==> src/rtl/ip_seq_pkg.sv <==
// Shared types and helpers for the instruction-pointer sequencer.
package ip_seq_pkg;

    // Where the next IP comes from this cycle
    typedef enum logic [2:0] {
        SRC_HOLD = 3'd0,
        SRC_IRQ  = 3'd1,
        SRC_INC  = 3'd2,
        SRC_RET  = 3'd3,
        SRC_IMM  = 3'd4,
        SRC_TOS  = 3'd5
    } src_e;

    // Bits needed to count 0..n inclusive
    function automatic int depth_w(input int n);
        return $clog2(n + 1);
    endfunction

endpackage

==> src/rtl/ip_seq_rstack.sv <==
// Return stack: LIFO register array with sticky overflow/underflow flags.
// A push when full is dropped; a pop when empty leaves the stack untouched.
module ip_rstack
    import ip_seq_pkg::*;
#(
    parameter int AW    = 10,
    parameter int DEPTH = 16
) (
    input  logic                      i_clk,
    input  logic                      i_rst,
    input  logic                      i_push,
    input  logic                      i_pop,
    input  logic [AW-1:0]             i_din,
    input  logic                      i_err_clr,
    output logic [AW-1:0]             o_top,
    output logic [depth_w(DEPTH)-1:0] o_depth,
    output logic                      o_empty,
    output logic                      o_overflow,
    output logic                      o_underflow
);
    localparam int DW = depth_w(DEPTH);
    localparam int IW = (DEPTH > 1) ? $clog2(DEPTH) : 1;

    logic [AW-1:0] r_mem [DEPTH];
    logic [DW-1:0] r_depth;
    logic          r_ovf;
    logic          r_unf;
    logic          w_full;
    logic [IW-1:0] w_top_idx;

    assign w_full      = (r_depth == DW'(DEPTH));
    assign o_empty     = (r_depth == '0);
    assign w_top_idx   = IW'(r_depth - 1'b1);
    assign o_top       = o_empty ? '0 : r_mem[w_top_idx];
    assign o_depth     = r_depth;
    assign o_overflow  = r_ovf;
    assign o_underflow = r_unf;

    // Entry storage; contents beyond depth are don't-care so no reset needed
    always_ff @(posedge i_clk) begin
        if (i_push && !w_full)
            r_mem[r_depth[IW-1:0]] <= i_din;
    end

    // Depth counter and sticky error flags (a fresh error beats a clear)
    always_ff @(posedge i_clk or posedge i_rst) begin
        if (i_rst) begin
            r_depth <= '0;
            r_ovf   <= 1'b0;
            r_unf   <= 1'b0;
        end else begin
            if (i_push && !w_full)
                r_depth <= r_depth + 1'b1;
            else if (i_pop && !o_empty)
                r_depth <= r_depth - 1'b1;
            r_ovf <= (i_push && w_full)  || (r_ovf && !i_err_clr);
            r_unf <= (i_pop  && o_empty) || (r_unf && !i_err_clr);
        end
    end

endmodule

==> src/rtl/ip_seq.sv <==
// Instruction-pointer sequencer with return stack.
// Define IP_SEQ_IRQ_EN to build the interrupt entry path (take, ack, nesting guard).
module ip_seq
    import ip_seq_pkg::*;
#(
    parameter int                     IADDR_WIDTH  = 10,
    parameter int                     RS_DEPTH     = 16,
    parameter logic [IADDR_WIDTH-1:0] RESET_VECTOR = '0,
    parameter logic [IADDR_WIDTH-1:0] IRQ_VECTOR   = IADDR_WIDTH'(2)
) (
    input  logic                         clk,
    input  logic                         reset,
    input  logic                         stall,
    input  logic [IADDR_WIDTH-1:0]       TOS,
    input  logic                         TOS_is_zero,
    input  logic [IADDR_WIDTH-1:0]       ip_imm,
    input  logic                         ip_skip,
    input  logic                         ip_imm_sel,
    input  logic                         ip_tos_sel,
    input  logic                         ip_call,
    input  logic                         ip_ret,
    input  logic                         err_clr,
    input  logic                         irq_req,
    output logic                         irq_ack,
    output logic [IADDR_WIDTH-1:0]       ip,
    output logic [IADDR_WIDTH-1:0]       ip_next,
    output logic [IADDR_WIDTH-1:0]       rs_top,
    output logic [depth_w(RS_DEPTH)-1:0] rs_depth,
    output logic                         rs_overflow,
    output logic                         rs_underflow
);
    localparam int DW = depth_w(RS_DEPTH);

    logic [IADDR_WIDTH-1:0] r_ip;
    logic [IADDR_WIDTH-1:0] w_inc;
    logic [IADDR_WIDTH-1:0] w_next;
    logic [IADDR_WIDTH-1:0] w_push_data;
    logic [DW-1:0]          w_depth;
    logic                   w_empty;
    logic                   w_push;
    logic                   w_pop;
    logic                   w_take;
    src_e                   w_src;

    assign w_inc = r_ip + 1'b1;

`ifdef IP_SEQ_IRQ_EN
    logic          r_irq_active;
    logic          r_irq_ack;
    logic [DW-1:0] r_irq_depth;

    assign w_take  = irq_req && !r_irq_active;
    assign irq_ack = r_irq_ack;

    // Interrupt bookkeeping: remember pre-push depth, leave on the matching return
    always_ff @(posedge clk or posedge reset) begin
        if (reset) begin
            r_irq_active <= 1'b0;
            r_irq_ack    <= 1'b0;
            r_irq_depth  <= '0;
        end else begin
            r_irq_ack <= (w_src == SRC_IRQ);
            if (w_src == SRC_IRQ) begin
                r_irq_active <= 1'b1;
                r_irq_depth  <= w_depth;
            end else if (w_src == SRC_RET && !w_empty &&
                         DW'(w_depth - 1'b1) == r_irq_depth) begin
                r_irq_active <= 1'b0;
            end
        end
    end
`else
    logic w_unused;
    assign w_unused = irq_req ^ (^IRQ_VECTOR);
    assign w_take   = 1'b0;
    assign irq_ack  = 1'b0;
`endif

    // Priority decode of the next-IP source
    always_comb begin
        w_src = SRC_INC;
        if (stall)                       w_src = SRC_HOLD;
        else if (w_take)                 w_src = SRC_IRQ;
        else if (ip_skip && !TOS_is_zero) w_src = SRC_INC;
        else if (ip_ret)                 w_src = SRC_RET;
        else if (ip_imm_sel)             w_src = SRC_IMM;
        else if (ip_tos_sel)             w_src = SRC_TOS;
    end

    // Next-IP mux plus stack command; a return on empty just advances
    always_comb begin
        w_next      = w_inc;
        w_push      = 1'b0;
        w_pop       = 1'b0;
        w_push_data = w_inc;
        case (w_src)
            SRC_HOLD: w_next = r_ip;
            SRC_IRQ: begin
                w_next      = IRQ_VECTOR;
                w_push      = 1'b1;
                w_push_data = r_ip;
            end
            SRC_RET: begin
                w_next = w_empty ? w_inc : rs_top;
                w_pop  = 1'b1;
            end
            SRC_IMM: begin
                w_next = ip_imm;
                w_push = ip_call;
            end
            SRC_TOS: begin
                w_next = TOS;
                w_push = ip_call;
            end
            default: w_next = w_inc;
        endcase
    end

    // Current IP register
    always_ff @(posedge clk or posedge reset) begin
        if (reset) r_ip <= RESET_VECTOR;
        else       r_ip <= w_next;
    end

    ip_rstack #(.AW(IADDR_WIDTH), .DEPTH(RS_DEPTH)) u_rstack (
        .i_clk       (clk),
        .i_rst       (reset),
        .i_push      (w_push),
        .i_pop       (w_pop),
        .i_din       (w_push_data),
        .i_err_clr   (err_clr),
        .o_top       (rs_top),
        .o_depth     (w_depth),
        .o_empty     (w_empty),
        .o_overflow  (rs_overflow),
        .o_underflow (rs_underflow)
    );

    assign ip       = r_ip;
    assign ip_next  = w_next;
    assign rs_depth = w_depth;

endmodule

==> config.mk <==
export PLATFORM = ihp-sg13g2
export DESIGN_NAME = ip_seq
export DESIGN_NICKNAME = d
export VERILOG_FILES = /design/src/rtl/ip_seq_pkg.sv /design/src/rtl/ip_seq_rstack.sv /design/src/rtl/ip_seq.sv
export SDC_FILE = /design/constraint.sdc
export NUM_CORES = 1
export LEC_CHECK = 0
export BUFFER_PORTS_ARGS = -buffer_cell sg13g2_buf_2
export CAP_MARGIN = 20
export CORE_AREA = 20 20 195 198
export CTS_CLUSTER_SIZE = 6
export DETAILED_ROUTE_END_ITERATION = 10
export DIE_AREA = 0 0 215 218
export PLACE_DENSITY = 0.82
export SYNTH_ARGS = -nofsm -noshare
export SYNTH_HDL_FRONTEND = slang
export SYNTH_HIERARCHICAL = 1
export SYNTH_SLANG_ARGS = --single-unit
==> constraint.sdc <==
create_clock -name clk -period 1.45 [get_ports clk]
set_input_delay 0.2175 -clock clk [delete_from_list [all_inputs] [get_ports clk]]
set_output_delay 0.2175 -clock clk [all_outputs]
set_load 0.02 [all_outputs]
# Word level (Yosys, flattened, before mapping)
# Memory sizes are Yosys's and may differ from the RTL's.
# Index checks and enable logic that the tools add are counted.
[op_classes]
n_addsub = 3
eq_ne = 5
muxes = 15
n_reduce_logical = 17
[ops]
columns = ["cell", "count"]
rows = [
  ["case mux 10 bit (5 select lines)", 1],
  ["2-to-1 mux 10 bit", 3],
  ["2-to-1 mux 3 bit", 5],
  ["adder 10 x 1 -> 10 bit, second input constant", 1],
  ["2-to-1 mux 5 bit", 2],
  ["logical AND 1 bit", 7],
  ["equality test 3 bit, second input constant", 2],
  ["adder 5 x 1 -> 5 bit, second input constant", 1],
  ["equality test 5 bit, second input constant", 1],
  ["zero test 5 bit", 1],
  ["subtractor 5 x 1 -> 5 bit, second input constant", 1],
  ["zero test 1 bit", 4],
  ["equality test 3 x 1 -> 1 bit, second input constant", 1],
  ["equality test 3 x 2 -> 1 bit, second input constant", 1],
  ["zero test 3 bit", 1],
  ["2-to-1 mux 1 bit", 3],
  ["logical OR 1 bit", 2],
  ["case mux 1 bit (2 select lines)", 1],
  ["nonzero test 2 bit", 1],
  ["OR reduction 2 bit", 1],
]
[word_totals]
ff_bits = 17
ramBits = 160
inputBits = 31
out_inout_bits = 38
wordCells = 45
n_memories = 1
[memory_table]
columns = ["memory", "words", "word_bits", "rd", "rd_ports_with_merged_regs", "write_ports", "line", "source"]
rows = [
  ["u_rstack.r_mem", 16, 10, 1, 0, 1, "ip_seq_rstack.sv:24", "logic [AW-1:0] r_mem [DEPTH];"],
]

# Logic depth before layout (Yosys ltp)
[logic_depth]
ltp_word = 11
mapped_depth = 10
depth_no_buf = 8

# Cells and area by module
# The synthesis kept the hierarchy.
[modules_own_cells]
columns = ["module", "instances", "cells_each", "area_each_um2", "seq_area_each_um2"]
rows = [
  ["ip_rstack", 1, 599, 14746.7, 8181.1],
  ["ip_seq", 1, 117, 1516.1, 489.9],
]

# Worst setup path after synthesis
# Ideal clock, no wire load.
[synth_timing]
path_kind = "flip-flop to output port"
startpoint = "register u_rstack.r_depth[1] (netlist: u_rstack/o_depth[1])"
endpoint = "output port ip_next[9]"
arrival_time_ns = 1.472
required_ns = 1.233
path_slack_ns = -0.240
path_stages_with_launch = 10
path_buffers = 3
path_cell_list = "dfrbpq_1 buf_16 buf_8 buf_2 mux4_1 nand3b_1 nand4_1 nand3_1 a22oi_1 nand2b_1"
[synth_between]
elab_chain_cells = 5
word_cells_on_any_way = 6
cone_classes = "add/sub: 1; mux: 3; reduce/logical: 1; memory: 1"
[synth_lines]
columns = ["element", "line", "source"]
rows = [
  ["start: declaration", "ip_seq_rstack.sv:25", "logic [DW-1:0] r_depth;"],
  ["start signal: assignment", "ip_seq_rstack.sv:53", "r_depth <= r_depth + 1'b1;"],
  ["start signal: assignment", "ip_seq_rstack.sv:55", "r_depth <= r_depth - 1'b1;"],
  ["subtractor 5 x 1 -> 5 bit", "ip_seq_rstack.sv:33", "assign w_top_idx = IW'(r_depth - 1'b1);"],
  ["memory read (16 x 10 bit)", "-", ""],
  ["2-to-1 mux 10 bit (*)", "ip_seq_rstack.sv:34", "assign o_top = o_empty ? '0 : r_mem[w_top_idx];"],
  ["named net rs_top[9]", "ip_seq.sv:27", "output logic [IADDR_WIDTH-1:0] rs_top,"],
  ["2-to-1 mux 10 bit (*)", "ip_seq.sv:104", "w_next = w_empty ? w_inc : rs_top;"],
  ["case mux 10 bit (5 select lines) (*)", "ip_seq.sv:96", "case (w_src)"],
  ["end: declaration", "ip_seq.sv:26", "output logic [IADDR_WIDTH-1:0] ip_next,"],
]
# The timed path passes the listed nets; every way through them passes the cells marked *.

# Worst setup path in the final report
[layout_timing]
startpoint = "register u_rstack.r_depth[0] (netlist: u_rstack/o_depth[0])"
endpoint = "output port ip_next[6]"
[layout_between]
elab_chain_cells = 5
word_cells_on_any_way = 6
cone_classes = "add/sub: 1; mux: 3; reduce/logical: 1; memory: 1"
[layout_lines]
columns = ["element", "line"]
rows = [
  ["subtractor 5 x 1 -> 5 bit", "ip_seq_rstack.sv:33"],
  ["memory read (16 x 10 bit)", "-"],
  ["2-to-1 mux 10 bit", "ip_seq_rstack.sv:34"],
  ["2-to-1 mux 10 bit (*)", "ip_seq.sv:104"],
  ["case mux 10 bit (5 select lines) (*)", "ip_seq.sv:96"],
]
# Mark *: on every way between the ends. The rest lies on a longest branch, timed or not.

==> impl_metrics.toml <==
[critical_path]
cp-start-kind = "register"
cp.required_ns = 1.23
timing.rr.end = "ip[9]"
worstSetupEndpointType = "primary output"
crit_arrival_ns = 1.97
reg2reg_depth = 19
reg2reg_from = "u_rstack/o_depth[1]"
r2r_slack_ns = -0.59
critPathMaxFanout = 8
path_class = "register to primary output"

[placement]
place_congestion = 0.462
dp_cells = 1043
portBuffers = 66
postPlaceCellArea_sq_um = 19000
dp_hpwl_um = 24500

[global_route]
grt_pass1_wl_um = 53400
antenna_found_initial = 0
grt_max_degree = 17
grt_pass1_vias = 7314
grt_overflow = 0
grt_usage = 0.101

[logic_synthesis]
synth_area_leaders = "dfrbpq_1 53%, mux2_1 19%, mux4_1 7.0%"
ys_ff_latch = 177
ys_seq_area_frac = 0.533
yosysMostFrequentCell = "dfrbpq_1"
yosysTopAreaCell = "dfrbpq_1"
ys_top_cells_by_count = "177 x dfrbpq_1, 172 x mux2_1, 40 x a22oi_1, 32 x o21ai_1"
ys.flop_type = "dfrbpq_1"
syn_avg_cell_area_sq_um = 22.7
ys_types = 36
ys_warn_count = 4
syn_area_sq_um = 16300
syn_inst = 716
synth_top_area_frac = 0.533

[power]
netSwitchingFraction = 0.254
p_int_mw = 15.6
p_seq_frac = 0.425
power_switching_mw = 5.31
peakVddDrop_uv = 12600
p_leak_nw = 745
power_frac_comb = 0.338
clkPwrFrac = 0.238
p_per_area_nw_per_um2 = 957

[min_path]
hp-class = "input pin to register"
worstHoldPathCells = 2
min_to = "u_rstack/o_overflow"
min_from = "err_clr"

[timing]
max_freq_ghz = 0.457
finClkSkew_ns = 0.0122
fin_ws_ns = -0.740
slew_headroom = 0.813
maxSlewViolCount = 0
fin_crit_sh = 1.51
rsz0062_at_grt = "true"
worstMarginPinSlew_ns = 0.469
whs_ns = 0.0393
setup_viol = 30
period_minus_slack_ns = 2.19
drv_fanout = 1
hold_violations = 0

[drt]
post-route-drc-count = 0
routed_wl_um = 38600
ant_nets = 0
vias = 7520
dr.first_iter.drc_count = 456
via_per_inst = 6.39
wl_per_cell_um = 32.8
drtPass1Iterations = 4

[floorplanning]
dieArea_sq_um = 46900
fp.coreArea_sq_um = 30400
die_x_um = 215
dieHeight_um = 218
n_tap_cell = 0
initial_core_util = 0.535
io_pins = 69
num_rows = 46

[run_status]
violations = "fanout limit, setup timing"
outcome = "complete, but fails checks"

[cts]
cts_tree = "done"
root_buffer = "buf_8"
numCtsBuffers = 49
cts.clk_slew.worst_paths_ns = 0.03
cts.path.max_buffers = 3
hold_buffers = 0
htreeDepth = 5
clk_latency_ns = 0.38
clock-sinks = 177

[finish]
layout-drive-gt1-share = 0.222
fin_area_sq_um = 21800
postLayoutCoreUtil = 0.719
nets = 1194
final_cells = 1176
insertedDiodeCount = 0
area_growth_pct = 34.3

[job]
max_cap_violations = 0
what timing repair did:
| action | in CTS | in global routing |
|---|---|---|
| resized for setup | 39 | 73 |
| setup buffers | 51 | 38 |
| hold endpoints to repair | 0 | 0 |
| pin swaps | 22 | 34 |
| endpoints found under the setup margin | 35 | 131 |
state kept, by name, summed over array words and instances, names as in the netlist:
signal / flops
u_rstack/r_mem: 160
ip: 10
u_rstack/o_depth: 5
u_rstack/o_overflow: 1
u_rstack/o_underflow: 1
worst max-delay path by stage:
stage                              from          to  slack [ns]  cells past startpoint
global placement    u_rstack/o_depth[1]  ip_next[1]       -0.21                     10
detailed placement  u_rstack/o_depth[0]  ip_next[1]       -0.24                      8
floorplan           u_rstack/o_depth[1]  ip_next[9]       -0.13                      9
CTS                 u_rstack/o_depth[1]  ip_next[1]       -0.59                      9
finish              u_rstack/o_depth[0]  ip_next[6]       -0.74                     12
global route        u_rstack/o_depth[0]  ip_next[6]       -0.82                     12
routing by layer:
| layer | wire [um] | track usage |
|---|---|---|
| Metal4 | 4290 | 0.00530 |
| Metal2 | 19900 | 0.265 |
| Metal5 | 89 | 0 |
| Metal3 | 14300 | 0.146 |
cell usage in the layout (no fill, tap or decap), types with 2 or more instances in the layout:
| master | netlist | routed |
|---|---|---|
| dfrbpq_2 | 0 | 3 |
| a21oi_2 | 0 | 7 |
| nand3_1 | 13 | 13 |
| buf_8 | 8 | 76 |
| xor2_1 | 4 | 4 |
| nor2_2 | 4 | 9 |
| a22oi_1 | 40 | 40 |
| a221oi_1 | 5 | 5 |
| a21o_1 | 2 | 2 |
| nand3b_1 | 2 | 2 |
| buf_16 | 1 | 24 |
| o21ai_1 | 32 | 32 |
| nor2b_1 | 10 | 7 |
| nor2b_2 | 3 | 6 |
| nand2_2 | 1 | 10 |
| nand2b_1 | 12 | 12 |
| nor2_1 | 30 | 25 |
| nand4_1 | 6 | 6 |
| buf_1 | 30 | 138 |
| mux2_1 | 172 | 172 |
| buf_2 | 14 | 99 |
| nor3_2 | 4 | 4 |
| nor3_1 | 4 | 4 |
| xnor2_1 | 9 | 9 |
| dfrbpq_1 | 177 | 174 |
| tiehi | 1 | 160 |
| nand2_1 | 29 | 20 |
| inv_1 | 20 | 33 |
| and2_2 | 0 | 2 |
| and2_1 | 10 | 8 |
| buf_4 | 16 | 18 |
| or2_1 | 3 | 3 |
| a21oi_1 | 19 | 12 |
| mux4_1 | 30 | 30 |
power by group through the flow:
stage	logic [mW]	clock network [mW]	registers, mW
3_5_place_dp	5.39	0	8.89
6_report	7.06	4.97	8.87
5_1_grt	7.45	5.20	8.97
3_3_place_gp	5.30	0	8.84
2_1_floorplan	3.73	0	8.78
4_1_cts	6.04	4.92	8.85
critical path, stage by stage, from the launching register on:
cell and delay (ns):
dfrbpq_2 0.24, buf_2 0.10, nor2_2 0.07, buf_2 0.11, xnor2_1 0.12, buf_2 0.15, and2_2 0.13, a21oi_2 0.04
o21ai_1 0.18, a221oi_1 0.14, o21ai_1 0.11, buf_2 0.14, buf_8 0.08
stage by stage:
stage               setup WS [ns]  total power [mW]  setup TNS, ns
floorplan                  -0.127              12.5         -0.905
global placement           -0.206              14.1          -6.06
detailed placement         -0.238              14.3          -9.09
CTS                        -0.594              19.8         -10.90
global route               -0.820              21.6         -15.97
finish                     -0.740              20.9         -13.02
logic make-up (layout without fill, tap and decap cells):
family | count (synthesis) | after routing | share of synthesized area
mux | 202 | 202 | 0.262
flops | 177 | 177 | 0.533
simple gates | 135 | 135 | 0.0744
compound gates | 98 | 98 | 0.0612
buf+inv | 89 | 390 | 0.0566
xor+xnor | 13 | 13 | 0.0116
other cells | 2 | 161 | 0.000893
layout make-up:
cell class	instances	area [sq um]
flip-flops and latches	177	8680
fillers	1137	8530
multi-input cells	448	6760
repair buffers	306	3540
clock buffers	49	1500
tie cells	161	1170
inverters	20	116
clock inverters	15	81.6
Note: power is estimated with default switching activity, not from simulation.
